<file path="src/rtl/mem_port_arbiter_if.sv">
// Bus bundle between the arbiter, its two requesters (core and debug port)
// and the shared instruction/data memory.
interface mem_port_arbiter_if #(
   parameter int AW = 32,
   parameter int DW = 32
) ();

   // core datapath port
   logic          cpu_req;
   logic          cpu_we;
   logic [AW-1:0] cpu_addr;
   logic [DW-1:0] cpu_wdata;
   logic [DW-1:0] cpu_rdata;
   logic          cpu_ready;

   // debug / program-loader port
   logic          dbg_req;
   logic          dbg_we;
   logic [AW-1:0] dbg_addr;
   logic [DW-1:0] dbg_wdata;
   logic [DW-1:0] dbg_rdata;
   logic          dbg_ready;
   logic          dbg_halt;

   // memory side
   logic          mem_en;
   logic          mem_we;
   logic [AW-1:0] mem_addr;
   logic [DW-1:0] mem_wdata;
   logic [DW-1:0] mem_rdata;

   // current owner, one-hot: [0]=cpu, [1]=dbg
   logic [1:0]    grant;

   // arbiter side
   modport slave (
      input  cpu_req, cpu_we, cpu_addr, cpu_wdata,
      output cpu_rdata, cpu_ready,
      input  dbg_req, dbg_we, dbg_addr, dbg_wdata, dbg_halt,
      output dbg_rdata, dbg_ready,
      output mem_en, mem_we, mem_addr, mem_wdata,
      input  mem_rdata,
      output grant
   );

   // requester / memory side
   modport master (
      output cpu_req, cpu_we, cpu_addr, cpu_wdata,
      input  cpu_rdata, cpu_ready,
      output dbg_req, dbg_we, dbg_addr, dbg_wdata, dbg_halt,
      input  dbg_rdata, dbg_ready,
      input  mem_en, mem_we, mem_addr, mem_wdata,
      output mem_rdata,
      input  grant
   );

endinterface

</file>
<file path="src/rtl/mem_port_arbiter.sv">
// Round-robin arbiter sharing the unified MIPS memory between the core
// datapath and the debug/program-loader port. Each granted transaction
// runs a fixed MEM_LAT-cycle access and ends with a one-cycle ready pulse
// to its owner. dbg_halt keeps the core from being granted new accesses.
module mem_port_arbiter #(
   parameter int AW      = 32,
   parameter int DW      = 32,
   parameter int MEM_LAT = 2
) (
   input  logic clk,
   input  logic reset,
   mem_port_arbiter_if.slave bus
);

   localparam int CW = (MEM_LAT > 1) ? $clog2(MEM_LAT) : 1;

   typedef enum logic [1:0] {
      IDLE   = 2'd0,
      ACCESS = 2'd1,
      DONE   = 2'd2
   } state_t;

   // last_q doubles as the owner of the transaction in flight, because it
   // is loaded with the winner on every grant.
   typedef enum logic {
      REQ_CPU = 1'b0,
      REQ_DBG = 1'b1
   } req_t;

   state_t        state_q,     state_d;
   logic [CW-1:0] cnt_q,       cnt_d;
   req_t          last_q,      last_d;
   logic [1:0]    grant_q,     grant_d;
   logic          mem_en_q,    mem_en_d;
   logic          mem_we_q,    mem_we_d;
   logic [AW-1:0] mem_addr_q,  mem_addr_d;
   logic [DW-1:0] mem_wdata_q, mem_wdata_d;
   logic [DW-1:0] cpu_rdata_q, cpu_rdata_d;
   logic [DW-1:0] dbg_rdata_q, dbg_rdata_d;

   logic cpu_elig;
   logic dbg_elig;
   logic pick_dbg;

   // Next-state and next-register values for the IDLE/ACCESS/DONE sequence.
   always_comb begin
      // NOTE: every signal written here gets its default first, so no path
      // leaves one unassigned and no latch is inferred.
      state_d     = state_q;
      cnt_d       = cnt_q;
      last_d      = last_q;
      grant_d     = grant_q;
      mem_en_d    = mem_en_q;
      mem_we_d    = mem_we_q;
      mem_addr_d  = mem_addr_q;
      mem_wdata_d = mem_wdata_q;
      cpu_rdata_d = cpu_rdata_q;
      dbg_rdata_d = dbg_rdata_q;

      cpu_elig = bus.cpu_req && !bus.dbg_halt;
      dbg_elig = bus.dbg_req;
      // On a tie the requester that did not win last time goes next.
      pick_dbg = dbg_elig && (!cpu_elig || (last_q == REQ_CPU));

      unique case (state_q)
         IDLE: begin
            if (cpu_elig || dbg_elig) begin
               last_d   = pick_dbg ? REQ_DBG : REQ_CPU;
               grant_d  = pick_dbg ? 2'b10 : 2'b01;
               mem_en_d = 1'b1;
               if (pick_dbg) begin
                  mem_we_d    = bus.dbg_we;
                  mem_addr_d  = bus.dbg_addr;
                  mem_wdata_d = bus.dbg_wdata;
               end else begin
                  mem_we_d    = bus.cpu_we;
                  mem_addr_d  = bus.cpu_addr;
                  mem_wdata_d = bus.cpu_wdata;
               end
               cnt_d   = CW'(MEM_LAT - 1);
               state_d = ACCESS;
            end
         end

         ACCESS: begin
            if (cnt_q != '0) begin
               cnt_d = cnt_q - CW'(1);
            end else begin
               // Last access cycle: read data is valid now.
               if (!mem_we_q) begin
                  if (last_q == REQ_CPU) cpu_rdata_d = bus.mem_rdata;
                  else                   dbg_rdata_d = bus.mem_rdata;
               end
               mem_en_d = 1'b0;
               mem_we_d = 1'b0;
               state_d  = DONE;
            end
         end

         DONE: begin
            // Address and data return to zero so the memory bus is quiet in IDLE.
            grant_d     = 2'b00;
            mem_addr_d  = '0;
            mem_wdata_d = '0;
            state_d     = IDLE;
         end

         default: begin
            state_d = IDLE;
         end
      endcase
   end

   // State and datapath registers; async reset aborts any transaction in flight.
   always_ff @(posedge clk or posedge reset) begin
      if (reset) begin
         state_q     <= IDLE;
         cnt_q       <= '0;
         last_q      <= REQ_DBG;
         grant_q     <= 2'b00;
         mem_en_q    <= 1'b0;
         mem_we_q    <= 1'b0;
         mem_addr_q  <= '0;
         mem_wdata_q <= '0;
         cpu_rdata_q <= '0;
         dbg_rdata_q <= '0;
      end else begin
         // NOTE: non-blocking assignments make every register sample the
         // pre-edge values, so ordering inside this block does not matter.
         state_q     <= state_d;
         cnt_q       <= cnt_d;
         last_q      <= last_d;
         grant_q     <= grant_d;
         mem_en_q    <= mem_en_d;
         mem_we_q    <= mem_we_d;
         mem_addr_q  <= mem_addr_d;
         mem_wdata_q <= mem_wdata_d;
         cpu_rdata_q <= cpu_rdata_d;
         dbg_rdata_q <= dbg_rdata_d;
      end
   end

   assign bus.grant     = grant_q;
   assign bus.mem_en    = mem_en_q;
   assign bus.mem_we    = mem_we_q;
   assign bus.mem_addr  = mem_addr_q;
   assign bus.mem_wdata = mem_wdata_q;
   assign bus.cpu_rdata = cpu_rdata_q;
   assign bus.dbg_rdata = dbg_rdata_q;

   // Ready is decoded from the registered DONE state and owner, so it is a
   // clean single-cycle pulse to exactly one requester.
   assign bus.cpu_ready = (state_q == DONE) && (last_q == REQ_CPU);
   assign bus.dbg_ready = (state_q == DONE) && (last_q == REQ_DBG);

endmodule

</file>
<file path="src/flat_wrapper.sv">
// flat-port wrapper written by rule: the top's interface ports become plain ports
module mem_port_arbiter_flat 
#(
   parameter int AW      = 32,
   parameter int DW      = 32,
   parameter int MEM_LAT = 2
)
  (clk, reset, bus_cpu_req, bus_cpu_we, bus_cpu_addr, bus_cpu_wdata, bus_cpu_rdata, bus_cpu_ready, bus_dbg_req, bus_dbg_we, bus_dbg_addr, bus_dbg_wdata, bus_dbg_halt, bus_dbg_rdata, bus_dbg_ready, bus_mem_en, bus_mem_we, bus_mem_addr, bus_mem_wdata, bus_mem_rdata, bus_grant);
  mem_port_arbiter_if #(.AW(AW), .DW(DW)) bus_i ();
  input  logic clk;
  input  logic reset;
  input wire logic [$bits(bus_i.cpu_req)-1:0] bus_cpu_req;
  input wire logic [$bits(bus_i.cpu_we)-1:0] bus_cpu_we;
  input wire logic [$bits(bus_i.cpu_addr)-1:0] bus_cpu_addr;
  input wire logic [$bits(bus_i.cpu_wdata)-1:0] bus_cpu_wdata;
  output wire logic [$bits(bus_i.cpu_rdata)-1:0] bus_cpu_rdata;
  output wire logic [$bits(bus_i.cpu_ready)-1:0] bus_cpu_ready;
  input wire logic [$bits(bus_i.dbg_req)-1:0] bus_dbg_req;
  input wire logic [$bits(bus_i.dbg_we)-1:0] bus_dbg_we;
  input wire logic [$bits(bus_i.dbg_addr)-1:0] bus_dbg_addr;
  input wire logic [$bits(bus_i.dbg_wdata)-1:0] bus_dbg_wdata;
  input wire logic [$bits(bus_i.dbg_halt)-1:0] bus_dbg_halt;
  output wire logic [$bits(bus_i.dbg_rdata)-1:0] bus_dbg_rdata;
  output wire logic [$bits(bus_i.dbg_ready)-1:0] bus_dbg_ready;
  output wire logic [$bits(bus_i.mem_en)-1:0] bus_mem_en;
  output wire logic [$bits(bus_i.mem_we)-1:0] bus_mem_we;
  output wire logic [$bits(bus_i.mem_addr)-1:0] bus_mem_addr;
  output wire logic [$bits(bus_i.mem_wdata)-1:0] bus_mem_wdata;
  input wire logic [$bits(bus_i.mem_rdata)-1:0] bus_mem_rdata;
  output wire logic [$bits(bus_i.grant)-1:0] bus_grant;
  assign bus_i.cpu_req = bus_cpu_req;
  assign bus_i.cpu_we = bus_cpu_we;
  assign bus_i.cpu_addr = bus_cpu_addr;
  assign bus_i.cpu_wdata = bus_cpu_wdata;
  assign bus_cpu_rdata = bus_i.cpu_rdata;
  assign bus_cpu_ready = bus_i.cpu_ready;
  assign bus_i.dbg_req = bus_dbg_req;
  assign bus_i.dbg_we = bus_dbg_we;
  assign bus_i.dbg_addr = bus_dbg_addr;
  assign bus_i.dbg_wdata = bus_dbg_wdata;
  assign bus_i.dbg_halt = bus_dbg_halt;
  assign bus_dbg_rdata = bus_i.dbg_rdata;
  assign bus_dbg_ready = bus_i.dbg_ready;
  assign bus_mem_en = bus_i.mem_en;
  assign bus_mem_we = bus_i.mem_we;
  assign bus_mem_addr = bus_i.mem_addr;
  assign bus_mem_wdata = bus_i.mem_wdata;
  assign bus_i.mem_rdata = bus_mem_rdata;
  assign bus_grant = bus_i.grant;
  mem_port_arbiter #(.AW(AW), .DW(DW), .MEM_LAT(MEM_LAT)) u_core (.clk(clk), .reset(reset), .bus(bus_i));
endmodule
</file>
<file path="config.mk">
export PLATFORM = asap7
export DESIGN_NAME = mem_port_arbiter_flat
export DESIGN_NICKNAME = d
export VERILOG_FILES = /design/src/rtl/mem_port_arbiter_if.sv /design/src/rtl/mem_port_arbiter.sv /design/src/flat_wrapper.sv
export SDC_FILE = /design/constraint.sdc
export NUM_CORES = 1
export LEC_CHECK = 0
export ABC_AREA = 1
export BUFFER_PORTS_ARGS = -buffer_cell BUFx2_ASAP7_75t_R
export CORE_ASPECT_RATIO = 0.75
export CORE_UTILIZATION = 40
export CORNER = BC
export DETAILED_ROUTE_END_ITERATION = 8
export GPL_TIMING_DRIVEN = 0
export PLACE_DENSITY = 0.74
export SKIP_LAST_GASP = 1
export SYNTH_ARGS = -nofsm -noshare
export SYNTH_HDL_FRONTEND = slang
export SYNTH_SLANG_ARGS = --single-unit
</file>
<file path="constraint.sdc">
# times in ps, capacitances in fF
create_clock -name clk -period 1140 [get_ports clk]
set_clock_uncertainty 20 [all_clocks]
set_input_delay 228 -clock clk [delete_from_list [all_inputs] [get_ports clk]]
set_output_delay 228 -clock clk [all_outputs]
set_load 0.5 [all_outputs]
</file>
# --- Yosys cells after proc, flatten, opt, wreduce, memory -nomap -nowiden ---
# Cells that the tools add are included.
# W data, S select, Z words.
totals:
  ff_bits: 136
  out_inout_bits: 134
op_classes:
  reduce_logical: 18
  n_addsub: 1
  eq_ne: 4
  mux: 21
  n_bitwise: 3
ops:
  columns: ["op", "count"]
  rows:
  - ["$mux W32", 4]
  - ["$pmux W32 S2", 2]
  - ["$mux W2", 4]
  - ["$pmux W2 S2", 2]
  - ["$reduce_and A2 Y1", 4]
  - ["$reduce_and A4 Y1", 2]
  - ["$mux W1", 6]
  - ["$pmux W1 S2", 3]
  - ["$logic_and A1 B1 Y1", 4]
  - ["$reduce_bool A2 Y1", 2]
  - ["$not A1 Y1", 3]
  - ["$reduce_and A3 Y1", 1]
  - ["$eq A2 B1 Y1 const B", 1]
  - ["$eq A2 B2 Y1 const B", 1]
  - ["$logic_not A1 Y1", 2]
  - ["$logic_not A2 Y1", 1]
  - ["$logic_or A1 B1 Y1", 2]
  - ["$ne A2 B1 Y1 const B", 1]
  - ["$ne A2 B2 Y1 const B", 1]
  - ["$sub A1 B1 Y1 const B", 1]

# --- Longest topological paths before layout ---
# Gate-level depths: netlist (run 1).
logic_depth:
  word_depth: 8
  mapped_depth: 7
  ltp_nobuf: 6

# --- Worst setup path before layout (run 1) ---
# Ideal clock, no wire load.
synth_timing:
  path_kind: "input-to-reg"
  start: "input bus_cpu_req"
  end: "register u_core.mem_addr_q[0], in the netlist u_core.bus.mem_addr[0]"
  cell_stages: 7
  arrival_time_ps: 325.7
  setup_time_ps: 15.0
  required_ps: 1105.0
  path_slack_ps: 779.3
  cell_sequence: "INVx1 -> OAI21x1 -> AOI21x1 -> BUFx12f -> BUFx12f -> AND2x2 -> AOI21x1"
synth_via:
  elab_chain_len: 7
  elab_cells_between_ends: 10
  classes_between: "eq/ne: 1; mux: 3; reduce/logical: 6"
synth_rtl:
  columns: ["element", "line", "source"]
  rows:
  - ["start: declaration", "flat_wrapper.sv:12", "input wire logic [$bits(bus_i.cpu_req)-1:0] bus_cpu_req;"]
  - ["$logic_and A1 B1 Y1 (*)", "mem_port_arbiter.sv:60", "cpu_elig = bus.cpu_req && !bus.dbg_halt;"]
  - ["$logic_not A1 Y1", "mem_port_arbiter.sv:63", "pick_dbg = dbg_elig && (!cpu_elig || (last_q == REQ_CPU));"]
  - ["$logic_or A1 B1 Y1", "mem_port_arbiter.sv:63", null]
  - ["$logic_and A1 B1 Y1", "mem_port_arbiter.sv:63", null]
  - ["$mux W32", "mem_port_arbiter.sv:71", "if (pick_dbg) begin"]
  - ["$mux W32", "mem_port_arbiter.sv:67", "if (cpu_elig || dbg_elig) begin"]
  - ["$pmux W32 S2", "mem_port_arbiter.sv:65", "unique case (state_q)"]
  - ["end signal: assignment", "mem_port_arbiter.sv:136", "mem_addr_q <= mem_addr_d;"]
  - ["end: declaration", "mem_port_arbiter.sv:36", "logic [AW-1:0] mem_addr_q, mem_addr_d;"]
# Every way passes the cells marked *; elsewhere a longest branch is shown, timed or not. The select of a mux whose other input is x is not followed.
# A chain may end at the register's enable or synchronous reset.

# --- Worst setup path in the final report (run 1) ---
layout_timing:
  start: "register u_core.last_q"
  end: "output bus_dbg_ready"
layout_via:
  elab_chain_len: 1
layout_rtl:
  columns: ["element", "line", "source"]
  rows:
  - ["start: declaration", "mem_port_arbiter.sv:32", "req_t last_q, last_d;"]
  - ["start signal: assignment", "mem_port_arbiter.sv:132", "last_q <= last_d;"]
  - ["$logic_and A1 B1 Y1", "mem_port_arbiter.sv:154", "assign bus.dbg_ready = (state_q == DONE) && (last_q == REQ_DBG);"]
  - ["end: declaration", "flat_wrapper.sv:24", "output wire logic [$bits(bus_i.dbg_ready)-1:0] bus_dbg_ready;"]
# No other way between the ends.

==> results of run 1 <==
## per-layer routing
| metal | vias up | global-route usage | part of all wire |
|---|---|---|---|
| M1 | 3085 | - | - |
| M2 | 4404 | 0.2330 | 0.38 |
| M5 | 2 | 0.05181 | 0.081 |
| M6 | 0 | 0 | 0 |
| M7 | - | 0 | 0 |
| M4 | 203 | 0.03977 | 0.12 |
| M3 | 644 | 0.1660 | 0.42 |
## logic make-up after synthesis
| logic type | after synthesis |
|---|---|
| buffers and inverters | 186 |
| DFF | 136 |
| and+or+nand+nor | 214 |
| other | 1 |
| AOI/OAI and AO/OA | 201 |
## synth_stat cells
master       number  area, µm²
DFFASRHQNx1     136      51.55
NOR2x2            3     0.4374
INVx3             1    0.07290
BUFx12f           5      1.312
OAI21x1           5     0.5832
INVx2             1    0.05832
TIEHIx1           1    0.04374
NOR2x1            6     0.5249
NAND2x1          70      6.124
BUFx2            19      1.385
NAND2x2           2     0.2916
AND2x2           64      5.599
BUFx5             1     0.1166
BUFx6f           17      2.479
OAI22x1           1     0.1458
BUFx4f            3     0.3499
NAND3x1           2     0.3208
AND3x4            1     0.2041
INVx1           139      6.080
AO21x1           69      6.036
AND3x1           66      5.774
AOI21x1         126      14.70
## final cells by class
| type | count | share of cell area |
|---|---|---|
| multi-input combinational | 415 | 0.2878 |
| sequential | 136 | 0.3643 |
| tap | 102 | 0.02102 |
| tie | 136 | 0.04203 |
| buffer | 45 | 0.03987 |
| timing repair buffer | 302 | 0.1591 |
| inverter | 141 | 0.04409 |
| clock inverter | 9 | 0.009272 |
| clock buffer | 23 | 0.03255 |
## critical path: cells and delay by family (launching register included)
kind	cells	cell delay [ps]
simple gates	1	21
buf+inv	2	34
flops	1	57
## where the power goes
group	internal, µW	switching, µW	total [µW]
clock	119	80.8	200
combinational	274	286	560
sequential	308	41.1	349
total	701	408	1110
## layout by cell type, fill, tap and decap left out, drive strengths merged
master / n
AND2: 64
AND3: 67
AO21: 69
AOI21: 126
BUF: 370
CKINVDC: 2
DFFASRHQN: 136
INV: 148
NAND2: 72
NAND3: 2
NOR2: 9
OAI21: 5
OAI22: 1
TIEHI: 136
## sequential cells by signal (all words and copies together), names as in the netlist
signal	flops
u_core.cnt_q	1
u_core.bus.mem_addr	32
u_core.last_q	1
u_core.bus.grant	2
u_core.bus.mem_wdata	32
u_core.bus.dbg_rdata	32
u_core.state_q	2
u_core.bus.mem_we	1
u_core.bus.cpu_rdata	32
u_core.bus.mem_en	1
## path summary, 6_finish.rpt
check / startpoint / end / slack [ps] / cells past startpoint
setup / recovery: u_core.last_q$_DFFE_PP1P_ / bus_dbg_ready / 718 / 3
hold / removal: u_core.bus.mem_en$_DFFE_PP0P_ / u_core.bus.mem_en$_DFFE_PP0P_ / 19 / 1
setup reg to reg: u_core.state_q[0]$_DFFE_PP0P_ / u_core.bus.mem_wdata[7]$_DFFE_PP0P_ / 920 / 7
hold reg to reg: u_core.bus.mem_en$_DFFE_PP0P_ / u_core.bus.mem_en$_DFFE_PP0P_ / 19 / 1
max in group asynchronous: reset / u_core.last_q$_DFFE_PP1P_ / 853 / 3
min in group asynchronous: reset / u_core.bus.mem_addr[15]$_DFFE_PP0P_ / 164 / 2
## per-stage QoR
stage	instance area (µm²)	setup WS (ps)	hold slack, ps
global route	141.5	709.9	19.92
detailed placement	135.6	744.7	18.63
CTS	141.5	715.6	18.93
finish	141.5	717.8	18.97
floorplan	110.1	538.3	17.09
global placement	134.9	432.0	18.67
==> flow_metrics.env, run 1 <==
export IMPL_status="finished clean"
export IMPL_first_pass_iters=3
export IMPL_io_pins=301
export IMPL_n_fill_cell=1353
export IMPL_fp_dieH_um=15.98
export IMPL_synth_comb_area_leader="compound AO/OA/AOI/OAI gates"
export IMPL_cap_violations=0
export IMPL_dp_hpwl_mm=2.135
export IMPL_fin_crit_ps=422.2
export IMPL_ys_warn_count=1
export IMPL_multiInputGateArea_um2=40.74
export IMPL_synth_avg_cell_area_um2=0.1412
export IMPL_max_stage_delay_ps=57
export IMPL_netlist_area_um2=104.2
export IMPL_crit_required_ps=892
export IMPL_wl_m4_um=319
export IMPL_leakage_uw=0.06870
export IMPL_yosysSeqAreaShare=0.4948
export IMPL_core_um2=255.8
export IMPL_n_antenna_cell=0
export IMPL_regArea_um2=51.55
export IMPL_critical_path_max_fanout=5
export IMPL_hold_viol=0
export IMPL_synth_xor_area_frac=0
export IMPL_overflow=0
export IMPL_cts_hold_buf=0
export IMPL_clock_path_buffers=2
export IMPL_route_m3_wl_mm=1.120
export IMPL_die_x_um=20.64
export IMPL_fin_crit_sh=0.3704
export IMPL_ir_drop_mv=1.791
export IMPL_wl_m2_mm=1.022
export IMPL_final_core_util=0.5533
export IMPL_maxSlewHeadroom=0.6865
export IMPL_nets=1361
export IMPL_place_port_buffers=300
export IMPL_drive_gt1_frac=0.3745
export IMPL_clk_pin_slew_ps=12
export IMPL_finalPower_uw=1109
export IMPL_track_usage=0.09820
export IMPL_cts_max_level=4
export IMPL_maxSlewViolCount=0
export IMPL_yosys_area_share_simple=0.1850
export IMPL_grt_max_degree=58
export IMPL_drt_first_iter_violations=196
export IMPL_cts_tree="done"
export IMPL_rsz0062_at_grt="false"
export IMPL_end_kind="primary output"
export IMPL_rows=51
export IMPL_cp_data_arrival_time_ps=174
export IMPL_synth_compound_area_frac=0.2060
export IMPL_hold_path_class="reg -> reg"
export IMPL_fmax_mhz=2368
export IMPL_cts_sinks=136
export IMPL_viasPerCell=6.370
export IMPL_gp_congestion=0.5682
export IMPL_ant_nets=0
export IMPL_grt_pass1_vias=7820
export IMPL_wl_per_cell_um=2.046
export IMPL_initial_core_util=0.4073
export IMPL_finalWirelength_mm=2.678
export IMPL_synth_seq_cells=136
export IMPL_worst_pin_slew_ps=100.3
export IMPL_grt_pass1_wl_mm=4.125
export IMPL_criticalPathCategory="reg -> out"
export IMPL_stdcell_count=1309
export IMPL_via_count=8338
export IMPL_die_area_um2=329.7
export IMPL_numCtsBuffers=17
export IMPL_cts_resized=0
export IMPL_postCtsSetupRepairBufs=0
export IMPL_setup_violations=0
export IMPL_setup_tns_ps=0
export IMPL_drcViolationCount=0
export IMPL_startpoint_type="flip-flop"
export IMPL_yosys_area_share_adder=0
export IMPL_insertion_delay_ps=61
export IMPL_cts_root_buf="BUFx4"
export IMPL_synthToLayoutAreaGrowth_pct=35.84
export IMPL_dp_cells=1277
export IMPL_synthCells=738
export IMPL_synth_cell_types=22
export IMPL_worstPathCellList="INVx1 -> AND3x1 -> BUFx2"
export IMPL_crit_path_top_delay_cell="DFFASRHQNx1"
export IMPL_power_density_nw_per_um2=7837
No activity file was read; power rests on OpenSTA's default activity.
==> run 2: changes to the inputs <==
--- a/config.mk
+++ b/config.mk
@@ -12,7 +12,7 @@
 export CORNER = BC
 export DETAILED_ROUTE_END_ITERATION = 8
 export GPL_TIMING_DRIVEN = 0
-export PLACE_DENSITY = 0.74
+export PLACE_DENSITY = 0.77
 export SKIP_LAST_GASP = 1
 export SYNTH_ARGS = -nofsm -noshare
 export SYNTH_HDL_FRONTEND = slang
==> constraint.sdc (replaced) <==
# times in ps, capacitances in fF
create_clock -name clk -period 383 [get_ports clk]
set_clock_uncertainty 20 [all_clocks]
set_input_delay 76.6 -clock clk [delete_from_list [all_inputs] [get_ports clk]]
set_output_delay 76.6 -clock clk [all_outputs]
set_load 0.5 [all_outputs]
==> flow_metrics.env, run 2 (synthesis results as in run 1) <==
export IMPL_cts_tree="done"
export IMPL_crit_path_top_delay_cell="DFFASRHQNx1"
export IMPL_dp_hpwl_mm=2.155
export IMPL_track_usage=0.09964
export IMPL_initial_core_util=0.4073
export IMPL_critical_path_max_fanout=4
export IMPL_cp_data_arrival_time_ps=173
export IMPL_fmax_mhz=3713
export IMPL_fin_crit_sh=0.7033
export IMPL_wl_per_cell_um=2.073
export IMPL_insertion_delay_ps=62
export IMPL_fin_area_um2=141.1
export IMPL_ir_drop_mv=7.135
export IMPL_maxSlewHeadroom=0.6243
export IMPL_fin_crit_ps=269.4
export IMPL_regArea_um2=51.55
export IMPL_status="finished clean"
export IMPL_ant_nets=0
export IMPL_leakage_uw=0.06843
export IMPL_maxSlewViolCount=0
export IMPL_layout_commonest_cell="BUFx2"
export IMPL_via_count=8476
export IMPL_max_stage_delay_ps=55
export IMPL_r2r_cells=7
export IMPL_setup_tns_ps=0
export IMPL_place_port_buffers=300
export IMPL_viasPerCell=6.475
export IMPL_hold_viol=0
export IMPL_synthToLayoutAreaGrowth_pct=35.42
export IMPL_crit_required_ps=286
export IMPL_overflow=0
export IMPL_cts_sinks=136
export IMPL_cts_max_level=4
export IMPL_cap_violations=0
export IMPL_drive_gt1_frac=0.3745
export IMPL_numCtsBuffers=17
export IMPL_drcViolationCount=0
export IMPL_criticalPathCategory="reg -> out"
export IMPL_grt_pass1_wl_mm=4.209
export IMPL_clock_path_buffers=2
export IMPL_cts_hold_buf=0
export IMPL_postCtsSetupRepairBufs=0
export IMPL_worst_pin_slew_ps=120.2
export IMPL_n_antenna_cell=0
export IMPL_startpoint_type="flip-flop"
export IMPL_cts_root_buf="BUFx4"
export IMPL_die_area_um2=329.7
export IMPL_power_density_nw_per_um2=23270
export IMPL_first_pass_iters=3
export IMPL_end_kind="primary output"
export IMPL_post_place_ws_ps=138.9
export IMPL_worstPathCellList="INVx1 -> AND3x1 -> BUFx2"
export IMPL_nets=1361
export IMPL_layout_common_cells="BUFx2 (320), INVx1 (138), DFFASRHQNx1 (136), TIEHIx1 (136), AOI21x1 (126)"
export IMPL_gp_congestion=0.5731
export IMPL_die_x_um=20.64
export IMPL_final_core_util=0.5516
export IMPL_grt_pass1_vias=7898
export IMPL_multiInputGateArea_um2=40.74
export IMPL_io_pins=301
export IMPL_grt_max_degree=59
export IMPL_hold_path_class="in -> async"
export IMPL_setup_violations=0
export IMPL_rows=51
export IMPL_drt_first_iter_violations=156
export IMPL_dpl_instance_area_um2=135.6
export IMPL_core_um2=255.8
export IMPL_cts_resized=0
export IMPL_fp_dieH_um=15.98
export IMPL_rsz0062_at_grt="false"
export IMPL_finalWirelength_mm=2.714
export IMPL_setup_ws_ps=113.6
export IMPL_n_fill_cell=1388
export IMPL_clk_pin_slew_ps=13
==> run 2: worst max-delay path: cells and delay by family, from the launching register on <==
kind | cells | cell delay (ps)
simple gates | 1 | 21
flops | 1 | 55
buf+inv | 2 | 34
==> run 2: final timing paths <==
check	from	slack, ps	to
max	u_core.state_q[1]$_DFFE_PP0P_	114	bus_dbg_ready
min reg2reg	u_core.bus.mem_en$_DFFE_PP0P_	19	u_core.bus.mem_en$_DFFE_PP0P_
min in group clk	bus_dbg_wdata[20]	7	u_core.bus.mem_wdata[20]$_DFFE_PP0P_
max reg2reg	u_core.state_q[0]$_DFFE_PP0P_	164	u_core.bus.mem_wdata[3]$_DFFE_PP0P_
max in group asynchronous	reset	224	u_core.last_q$_DFFE_PP1P_
min	reset	5	u_core.bus.dbg_rdata[6]$_DFFE_PP0P_
==> run 2: through the flow <==
step / hold slack [ps] / std cells / total power, µW
2_1_floorplan: 17.09 / 873 / 2241
3_3_place_gp: 18.67 / 1275 / 2712
3_5_place_dp: 18.61 / 1277 / 2729
4_1_cts: 5.276 / 1309 / 3298
5_1_grt: 2.672 / 1309 / 3401
6_report: 4.719 / 1309 / 3283
==> run 2: layout make-up <==
| type | instances | area share |
|---|---|---|
| inverter | 141 | 0.04423 |
| timing repair buffer | 302 | 0.1596 |
| tie | 136 | 0.04216 |
| sequential | 136 | 0.3654 |
| clock buffer | 22 | 0.03059 |
| tap | 102 | 0.02108 |
| clock inverter | 10 | 0.008267 |
| multi-input combinational | 415 | 0.2887 |
| buffer | 45 | 0.03999 |
==> run 2: layer usage <==
layer,wire length (µm),vias up,GRT usage,part of all wire
M2,1029,4536,0.2347,0.38
M6,0,0,0,0
M4,297,202,0.03848,0.11
M3,1185,653,0.1744,0.44
M7,0,-,0,0
M5,201,0,0.04826,0.074
M1,-,3085,-,-
==> run 2: where the power goes <==
group          total, µW  leakage (µW)  switching, µW  internal (µW)
registers           1040        0.0158            125            917
clock network        571       0.00483            240            331
logic               1670        0.0478            854            815
